### src/rtl/tt_ternary_pkg.sv
// Shared types and arithmetic helpers for the ternary matrix-vector streamer.
package tt_ternary_pkg;

  localparam logic [1:0] W_ZERO = 2'b00;
  localparam logic [1:0] W_POS  = 2'b01;
  localparam logic [1:0] W_NEG  = 2'b11;

  typedef enum logic [1:0] {IDLE, ACCUM, DRAIN} state_t;

  // Wide signed carrier so helpers work for any ACC_WIDTH/BIT_WIDTH up to 64.
  typedef logic signed [63:0] wide_t;

  // Ternary product; x arrives already sign-extended, so -(-2^(n-1)) is exact.
  function automatic wide_t tern_prod(input logic [1:0] w, input wide_t x);
    case (w)
      W_POS:   return x;
      W_NEG:   return -x;
      default: return '0;
    endcase
  endfunction

  function automatic wide_t sat_clip(input wide_t v, input int bw);
    wide_t hi, lo;
    hi = (wide_t'(1) <<< (bw - 1)) - wide_t'(1);
    lo = -hi - wide_t'(1);
    if (v > hi) return hi;
    if (v < lo) return lo;
    return v;
  endfunction

  function automatic logic sat_hit(input wide_t v, input int bw);
    wide_t hi, lo;
    hi = (wide_t'(1) <<< (bw - 1)) - wide_t'(1);
    lo = -hi - wide_t'(1);
    return (v > hi) || (v < lo);
  endfunction

endpackage

### src/rtl/tt_ternary_lane_mac.sv
// One output column: LANES-wide ternary adder tree feeding a wide accumulator.
module tt_ternary_lane_mac import tt_ternary_pkg::*; #(
  parameter int LANES     = 2,
  parameter int BIT_WIDTH = 8,
  parameter int ACC_WIDTH = 13
) (
  input  logic                              clk,
  input  logic                              rst_n,
  input  logic                              beat,
  input  logic                              first,
  input  logic [LANES-1:0][1:0]             w,
  input  logic [LANES-1:0][BIT_WIDTH-1:0]   x,
  output logic [ACC_WIDTH-1:0]              acc
);

  logic [ACC_WIDTH-1:0] beat_sum;

  // Sum of the lane products for the current beat.
  always_comb begin
    beat_sum = '0;
    for (int l = 0; l < LANES; l++)
      beat_sum = beat_sum + ACC_WIDTH'(tern_prod(w[l], wide_t'($signed(x[l]))));
  end

  // First beat of a vector overwrites, later beats accumulate.
  always_ff @(posedge clk or negedge rst_n) begin
    if (!rst_n)    acc <= '0;
    else if (beat) acc <= first ? beat_sum : acc + beat_sum;
  end

endmodule

### src/rtl/tt_ternary_mvm_stream.sv
// Streaming ternary MVM: resident weights, LANES inputs per beat, serial drain.
module tt_ternary_mvm_stream import tt_ternary_pkg::*; #(
  parameter int IN_LEN    = 16,
  parameter int OUT_LEN   = 8,
  parameter int BIT_WIDTH = 8,
  parameter int LANES     = 2,
  parameter int ACC_WIDTH = 13
) (
  input  logic                          clk,
  input  logic                          rst_n,
  input  logic                          en,
  input  logic                          w_valid,
  output logic                          w_ready,
  input  logic [2*OUT_LEN-1:0]          w_data,
  input  logic                          in_valid,
  output logic                          in_ready,
  input  logic [LANES*BIT_WIDTH-1:0]    in_data,
  input  logic                          relu_en,
  output logic                          out_valid,
  input  logic                          out_ready,
  output logic [BIT_WIDTH-1:0]          out_data,
  output logic [$clog2(OUT_LEN)-1:0]    out_idx,
  output logic                          out_last,
  output logic                          out_sat,
  output logic                          busy
);

  localparam int NBEATS = IN_LEN / LANES;
  localparam int IW     = (IN_LEN > 1) ? $clog2(IN_LEN) : 1;
  localparam int BCW    = $clog2(NBEATS + 1);
  localparam int OW     = $clog2(OUT_LEN);

  state_t                            state, state_nxt;
  logic [IN_LEN-1:0][2*OUT_LEN-1:0]  wmem;
  logic [IW-1:0]                     w_ptr;
  logic [BCW-1:0]                    beat_cnt, beat_idx;
  logic                              relu_q;
  logic [OUT_LEN-1:0][ACC_WIDTH-1:0] acc;
  logic [LANES-1:0][IW-1:0]          row;
  logic                              w_fire, in_fire, out_fire;
  logic                              first_beat, last_beat, last_out;
  logic signed [ACC_WIDTH-1:0]       sel;

  assign w_ready    = rst_n & en & (state == IDLE);
  assign in_ready   = rst_n & en & (((state == IDLE) & ~w_valid) | (state == ACCUM));
  assign out_valid  = en & (state == DRAIN);
  assign w_fire     = w_valid & w_ready;
  assign in_fire    = in_valid & in_ready;
  assign out_fire   = out_valid & out_ready;
  assign first_beat = (state == IDLE);
  assign beat_idx   = first_beat ? '0 : beat_cnt;
  assign last_beat  = (beat_idx == BCW'(NBEATS - 1));
  assign last_out   = (out_idx == OW'(OUT_LEN - 1));
  assign busy       = (state != IDLE);

  // Weight row addressed by each lane for the beat being accepted.
  always_comb begin
    for (int l = 0; l < LANES; l++)
      row[l] = IW'(int'(beat_idx) * LANES + l);
  end

  for (genvar o = 0; o < OUT_LEN; o++) begin : g_col
    logic [LANES-1:0][1:0] wcol;
    // Slice this column's 2-bit codes out of the selected rows.
    always_comb begin
      for (int l = 0; l < LANES; l++)
        wcol[l] = wmem[row[l]][2*o +: 2];
    end
    tt_ternary_lane_mac #(
      .LANES(LANES), .BIT_WIDTH(BIT_WIDTH), .ACC_WIDTH(ACC_WIDTH)
    ) u_mac (
      .clk(clk), .rst_n(rst_n), .beat(in_fire), .first(first_beat),
      .w(wcol), .x(in_data), .acc(acc[o])
    );
  end

  // State register.
  always_ff @(posedge clk or negedge rst_n) begin
    if (!rst_n) state <= IDLE;
    else        state <= state_nxt;
  end

  // Next state; last_beat also covers the single-beat (IN_LEN==LANES) case.
  always_comb begin
    state_nxt = state;
    case (state)
      IDLE:    if (in_fire) state_nxt = last_beat ? DRAIN : ACCUM;
      ACCUM:   if (in_fire && last_beat) state_nxt = DRAIN;
      DRAIN:   if (out_fire && last_out) state_nxt = IDLE;
      default: state_nxt = IDLE;
    endcase
  end

  // Weight store, beat counter, ReLU latch and drain index.
  always_ff @(posedge clk or negedge rst_n) begin
    if (!rst_n) begin
      wmem     <= '0;
      w_ptr    <= '0;
      beat_cnt <= '0;
      relu_q   <= 1'b0;
      out_idx  <= '0;
    end else begin
      if (w_fire) begin
        wmem[w_ptr] <= w_data;
        w_ptr       <= (w_ptr == IW'(IN_LEN - 1)) ? '0 : w_ptr + 1'b1;
      end
      if (in_fire) begin
        beat_cnt <= beat_idx + 1'b1;
        if (first_beat) relu_q <= relu_en;
      end
      if (out_fire) out_idx <= last_out ? '0 : out_idx + 1'b1;
    end
  end

  assign sel = $signed(acc[out_idx]);

  // Result formatting; ReLU zeroing is not reported as saturation.
  always_comb begin
    out_data = '0;
    out_sat  = 1'b0;
    out_last = 1'b0;
    if (state == DRAIN) begin
      out_last = last_out;
      if (!(relu_q && sel < 0)) begin
        out_data = BIT_WIDTH'(sat_clip(wide_t'(sel), BIT_WIDTH));
        out_sat  = sat_hit(wide_t'(sel), BIT_WIDTH);
      end
    end
  end

endmodule
### config.mk
export PLATFORM = ihp-sg13g2
export DESIGN_NAME = tt_ternary_mvm_stream
export DESIGN_NICKNAME = d
export VERILOG_FILES = /design/src/rtl/tt_ternary_pkg.sv /design/src/rtl/tt_ternary_lane_mac.sv /design/src/rtl/tt_ternary_mvm_stream.sv
export SDC_FILE = /design/constraint.sdc
export NUM_CORES = 1
export LEC_CHECK = 0
export ABC_AREA = 1
export BUFFER_PORTS_ARGS = -buffer_cell sg13g2_buf_2
export CAP_MARGIN = 10
export CORE_UTILIZATION = 40
export DETAILED_ROUTE_END_ITERATION = 12
export GPL_ROUTABILITY_DRIVEN = 0
export GPL_TIMING_DRIVEN = 0
export PLACE_DENSITY = 0.57
export SLEW_MARGIN = 20
export SYNTH_ARGS = -nofsm -noshare
export SYNTH_HDL_FRONTEND = slang
export SYNTH_SLANG_ARGS = --single-unit
### constraint.sdc
create_clock -name clk -period 4.95 [get_ports clk]
set_input_delay 0.99 -clock clk [delete_from_list [all_inputs] [get_ports clk]]
set_output_delay 0.99 -clock clk [all_outputs]
set_load 0.1 [all_outputs]
==> results of run 1 <==
flip-flops by register name, indices dropped and copies added (netlist names):
signal           count
state                2
w_ptr                4
beat_cnt             4
relu_q               1
wmem               256
g_col.u_mac.acc    104
out_idx              3
what timing repair did:
action | in CTS | in global routing
endpoints found under the setup margin | 31 | 14
pin swaps | 2 | 9
resized for setup | 12 | 23
gates cloned | 0 | 0
setup buffers | 2 | 7
hold buffers | 0 | 0
critical path, delay by kind of cell:
family	cells	cell delay [ns]
compound gates	2	0.24
xor+xnor	2	0.32
buf+inv	10	1.41
simple gates	19	1.84
layout make-up:
cell class / count / area, µm²
sequential: 374 / 18320
clock buffer: 57 / 2586
buffer: 274 / 3353
inverter: 291 / 1658
multi-input combinational: 2803 / 25310
clock inverter: 1 / 7.258
timing repair buffer: 290 / 2293
fill: 7518 / 66180
cells in the mapped netlist:
library cell,n
a21o_1,10
a21oi_1,212
a21oi_2,1
a221oi_1,17
a22oi_1,83
and2_1,3
and3_1,2
buf_1,189
buf_16,14
buf_2,12
buf_4,17
buf_8,42
dfrbpq_1,374
inv_1,281
inv_16,1
inv_2,5
inv_4,2
inv_8,2
nand2_1,895
nand2_2,147
nand2b_1,150
nand2b_2,3
nand3_1,314
nand3b_1,14
nand4_1,10
nor2_1,137
nor2_2,19
nor2b_1,58
nor2b_2,5
nor3_1,18
nor3_2,1
o21ai_1,514
or2_2,4
xnor2_1,115
xor2_1,71
where the power goes:
part | internal, µW | total [µW] | switching, µW
clock network | 1680 | 2690 | 1010
logic | 3630 | 10100 | 6430
registers | 5550 | 5930 | 386
path summary, 6_finish.rpt:
kind | to | cells past startpoint
worst max register to register | g_col[2].u_mac.acc[12] | 45
worst max-delay path | g_col[3].u_mac.acc[12] | 33
max in group asynchronous | wmem[247] | 6
worst min-delay path | wmem[183] | 2
worst min register to register | wmem[183] | 2
min in group asynchronous | g_col[6].u_mac.acc[0] | 3
logic make-up (layout without fill, tap and decap cells):
group / after synthesis / in the layout / synth area share
AO/OA/AOI/OAI: 837 / 837 / 0.1620
flip-flops: 374 / 374 / 0.3769
AND/OR/NAND/NOR: 1780 / 1780 / 0.3024
XOR/XNOR: 186 / 186 / 0.05554
buffers and inverters: 565 / 913 / 0.1031
stage by stage:
step	area, µm²	utilization	setup WS, ns	total power, µW
2_1_floorplan	48610	-	1.448	12970
3_3_place_gp	48990	0.4093	-2.472	15460
3_5_place_dp	50730	0.4238	-1.119	15730
4_1_cts	53390	0.4460	0.04229	18420
5_1_grt	53530	0.4472	-0.002535	19800
6_report	53530	0.4472	0.2831	18680
routing by layer:
| layer | track usage | vias up | routed length [µm] |
|---|---|---|---|
| Metal5 | 0 | - | 205 |
| Metal4 | 0.009274 | 28 | 14580 |
| Metal3 | 0.2169 | 1290 | 70030 |
| Metal2 | 0.3351 | 13310 | 74750 |
| Metal1 | - | 13170 | - |
==> reports/metrics.csv, run 1 <==
stage,metric,value,unit
run_status,status,finished clean,
clock_tree,cts_tree,built,
setup_path,start_kind,input pin,
timing,setup_viol,0,
placed_design,dpl.hpwl,129000,µm
pwr,powerDensity,349.0,nW/µm²
synth,ys_seq_area_frac,0.3769,
flow_run,maxCapViolations,0,
setup_path,cp-startpoint,in_data[9],
die,taps,0,
drt,postRouteAntennaNets,0,
die,std_cell_rows,91,
placed_design,placement.io_buffers,42,
synth,syn_inst,3742,
pwr,peakVddDrop,0.01156,V
die,core,119700,µm²
clock_tree,numCtsBuffers,56,
setup_path,cp.required,5.13,ns
setup_path,end_kind,register,
synth,yosysWarnings,1,
global_route,grt_pass1_vias,25960,
clock_tree,htreeDepth,3,
global_route,grt_pass1_wl,219800,µm
timing,period_share,0.9428,
layout,layout_commonest_cell,nand2_1,
synth,syn_area,48610,µm²
setup_path,r2r_start,beat_cnt[0],
die,initial_core_util,0.4061,
drt,drc,0,
die,die_y,383.6,µm
timing,tns,0,ns
global_route,grt_start_max_net_pins,9,
die,io_pins,56,
layout,diodes,0,
setup_path,path_max_fanout,8,
drt,via_count,27790,
die,dieArea,147200,µm²
synth,netlist.area_leader.share,0.3769,
die,die_width,383.6,µm
clock_tree,clk_pin_slew,0.03,ns
clock_tree,worst_skew_pair.late_latency,0.30,ns
setup_path,crit_slowest_cell,buf_1,
timing,finalHoldWorstSlack,0.2853,ns
hold_path,hp-start,wmem[183],
clock_tree,cts_buffer_depth,3,
timing,max-slew-margin-rel,0.8018,
timing,drv_slew,0,
layout,syn_to_final_growth,10.11,%
clock_tree,cts-root-buf,buf_16,
timing,hold_viol,0,
timing,drv_fanout,0,
drt,vias_per_cell,6.794,
drt,wirelength,159600,µm
drt,first_iter_violations,2601,
setup_path,worstPathArrival,4.85,ns
synth,synth.area.top_cells,"dfrbpq_1 (38%), nand2_1 (13%), o21ai_1 (9.6%), nand3_1 (5.9%), a21oi_1 (4.0%)",
synth,synth_fp_nets,3781,
clock_tree,clock_sinks,374,
timing,worst_pin_slew,0.4968,ns
pwr,p_leak,4.397,µW
drt,drt_first_pass_iters,5,
drt,wire_per_inst,39.01,µm
hold_path,min_path_type,reg -> reg,
setup_path,critical_path_class,in -> reg,
synth,synth_top_area_cell,dfrbpq_1,
timing,finalCriticalPeriod,4.667,ns
setup_path,r2r_slack,0.35,ns
setup_path,cpPeakStageDelay,0.30,ns
layout,fin_nets,4129,
placed_design,dp_cells,4023,
global_route,grt.total_usage,0.1373,
timing,fmax,214.3,MHz
global_route,antenna_found_initial,3,
synth,ys_ff_latch,374,
layout,drive_gt1_frac,0.09951,
layout,stdcell_count,4090,
layout,final_cell_mix,"nand2_1 (892), o21ai_1 (514), buf_1 (412), dfrbpq_1 (374), nand3_1 (314)",
global_route,grt_overflow,0,
setup_path,cp_common_cell,nand2_1,
synth,synth_cell_types,35,
synth,avgSynthCellArea,12.99,µm²
timing,fin_skew,0.01751,ns
No activity file was read; power rests on OpenSTA's default activity.
==> run 2, diff against run 1 <==
--- a/config.mk
+++ b/config.mk
@@ -8,11 +8,11 @@
 export ABC_AREA = 1
 export BUFFER_PORTS_ARGS = -buffer_cell sg13g2_buf_2
 export CAP_MARGIN = 10
-export CORE_UTILIZATION = 40
+export CORE_UTILIZATION = 30
 export DETAILED_ROUTE_END_ITERATION = 12
 export GPL_ROUTABILITY_DRIVEN = 0
 export GPL_TIMING_DRIVEN = 0
-export PLACE_DENSITY = 0.57
+export PLACE_DENSITY = 0.5
 export SLEW_MARGIN = 20
 export SYNTH_ARGS = -nofsm -noshare
 export SYNTH_HDL_FRONTEND = slang
==> reports/metrics.csv, run 2 (synthesis gave the netlist of run 1 again) <==
stage,metric,value,unit,change
clock_tree,cts-root-buf,buf_16,,
clock_tree,clk_pin_slew,0.03,ns,about the same
clock_tree,cts_buffer_depth,3,,unchanged
die,core,161200,µm²,+35%
layout,diodes,0,,unchanged
timing,drv_slew,0,,unchanged
placed_design,dp_cells,4026,,+0.075%
drt,drt_first_pass_iters,5,,unchanged
timing,max-slew-margin-rel,0.8140,,+0.01218
timing,rsz0062_at_grt,false,,
clock_tree,htreeDepth,3,,unchanged
hold_path,min_path_type,reg -> reg,,
setup_path,cpPeakStageDelay,0.24,ns,-0.06 ns
drt,first_iter_violations,1971,,-24%
drt,wire_per_inst,40.00,µm,+2.5%
pwr,switchingPower,7893,µW,+0.90%
layout,syn_to_final_growth,10.31,%,
timing,worst_pin_slew,0.4663,ns,-0.03054 ns
drt,drc,0,,unchanged
placed_design,dpl.hpwl,135200,µm,+4.8%
setup_path,critical_path_class,reg -> reg,,
layout,regMostFlops,wmem,,
global_route,grt_pass1_vias,26280,,+1.2%
pwr,swShare,0.4207,,+0.001946
drt,via_count,27190,,-2.2%
setup_path,path_max_fanout,8,,unchanged
pwr,powerDensity,349.9,nW/µm²,+0.25%
pwr,pwr-share-comb,0.540,,about the same
layout,num-fill-cells,10820,,+44%
setup_path,end_kind,register,,
die,initial_core_util,0.3016,,-0.1045
timing,period_share,0.9222,,-0.02058
timing,drv_fanout,0,,unchanged
drt,postRouteAntennaNets,0,,unchanged
pwr,p_clk_frac,0.144,,about the same
clock_tree,numCtsBuffers,56,,unchanged
global_route,grt_start_max_net_pins,9,,unchanged
setup_path,cp.required,5.13,ns,about the same
pwr,p_seq_frac,0.317,,about the same
flow_run,maxCapViolations,0,,unchanged
setup_path,start_kind,register,,
layout,reg_top3,"wmem (256), g_col.u_mac.acc (104)",,
timing,fin_skew,0.01376,ns,-0.003747 ns
global_route,grt.total_usage,0.1093,,-0.02808
timing,hold_viol,0,,unchanged
clock_tree,clock_sinks,374,,unchanged
setup_path,cp_common_cell,nand3_1,,
setup_path,worstPathArrival,4.74,ns,-0.11 ns
die,die_width,437.5,µm,+14%
global_route,grt_pass1_wl,226100,µm,+2.8%
timing,fmax,219.1,MHz,+2.2%
layout,stdcell_count,4103,,+0.32%
layout,final_cell_mix,"nand2_1 (888), o21ai_1 (514), buf_1 (424), dfrbpq_1 (374), nand3_1 (314)",,
layout,layout_commonest_cell,nand2_1,,
setup_path,crit_slowest_cell,nand3_1,,
layout,largest_reg_flops,256,,unchanged
timing,finalHoldWorstSlack,0.2847,ns,-0.0005780 ns
layout,drive_gt1_frac,0.1004,,+0.0009033
timing,setup_viol,0,,unchanged
layout,fin_nets,4142,,+0.31%
drt,vias_per_cell,6.627,,-2.5%
layout,fin_util,0.3327,,-0.1144
clock_tree,cts_tree,built,,
pwr,peakVddDrop,0.01321,V,+14%
die,taps,0,,unchanged
drt,wirelength,164100,µm,+2.8%
die,die_y,437.5,µm,+14%
pwr,intPower,10860,µW,about the same
layout,fin_area,53620,µm²,+0.18%
placed_design,dpl_cell_area,50750,µm²,about the same
run_status,status,finished clean,,
die,std_cell_rows,106,,+16%
die,dieArea,191400,µm²,+30%
global_route,antenna_found_initial,1,,-2
die,io_pins,56,,unchanged
placed_design,placement.io_buffers,42,,unchanged
global_route,grt_overflow,0,,unchanged
pwr,p_leak,6.968,µW,+58%
timing,finalCriticalPeriod,4.565,ns,-0.1019 ns
clock_tree,worst_skew_pair.late_latency,0.30,ns,about the same
==> run 2: worst paths after layout <==
check	start	end	slack (ns)	depth (start not counted)
max in group asynchronous	rst_n	w_ptr[1]	2.52	6
worst min-delay path	wmem[53]	wmem[53]	0.28	2
worst max register to register	beat_cnt[0]	g_col[2].u_mac.acc[12]	0.39	43
worst min register to register	wmem[53]	wmem[53]	0.28	2
worst max-delay path	beat_cnt[0]	g_col[2].u_mac.acc[12]	0.39	43
min in group asynchronous	rst_n	state[1]	1.19	2
==> run 2: critical path: cells and delay by family (launching register included) <==
| kind | cells | cell delay [ns] |
|---|---|---|
| simple gates | 27 | 2.22 |
| xor+xnor | 1 | 0.23 |
| buf+inv | 13 | 1.44 |
| compound gates | 2 | 0.31 |
| flops | 1 | 0.21 |
==> run 2: power groups by stage <==
stage                     clock network, µW  logic (µW)  registers, µW
final                                  2690       10100           5940
after CTS                              2680        9900           5930
after global placement                    0        9510           6040
after detailed placement                  0        9850           5960
after global routing                   2790       11100           6010
after floorplan                           0        7140           5830
==> run 2: metal layers <==
| layer | global-route usage | routed length, µm |
|---|---|---|
| Metal2 | 0.2457 | 76720 |
| Metal4 | 0.005714 | 8965 |
| Metal5 | 0.0004636 | 531 |
| Metal3 | 0.1897 | 77890 |
==> run 2: cell type report <==
class	instances	area, µm²	share of cell area
Sequential cell	374	18320	0.3417
Clock inverter	1	7.258	0.0001353
Multi-Input combinational cell	2803	25320	0.4722
Buffer	274	3353	0.06253
Inverter	291	1658	0.03093
Timing Repair Buffer	303	2375	0.04429
Clock buffer	57	2586	0.04822
==> run 2: what timing repair did <==
action,CTS,global route
setup endpoints to repair,37,20
pin swaps,4,13
setup buffers,1,18
resized for setup,13,28
hold buffers,0,0
==> run 2: metrics by stage <==
| stage | power, µW | TNS (ns) | worst slack, ns |
|---|---|---|---|
| 2_1_floorplan | 12970 | 0 | 1.448 |
| 6_report | 18760 | 0 | 0.3850 |
| 4_1_cts | 18510 | 0 | 0.02069 |
| 5_1_grt | 19950 | 0 | 0.02633 |
| 3_5_place_dp | 15810 | -14.83 | -1.034 |
| 3_3_place_gp | 15550 | -1466.58 | -2.731 |
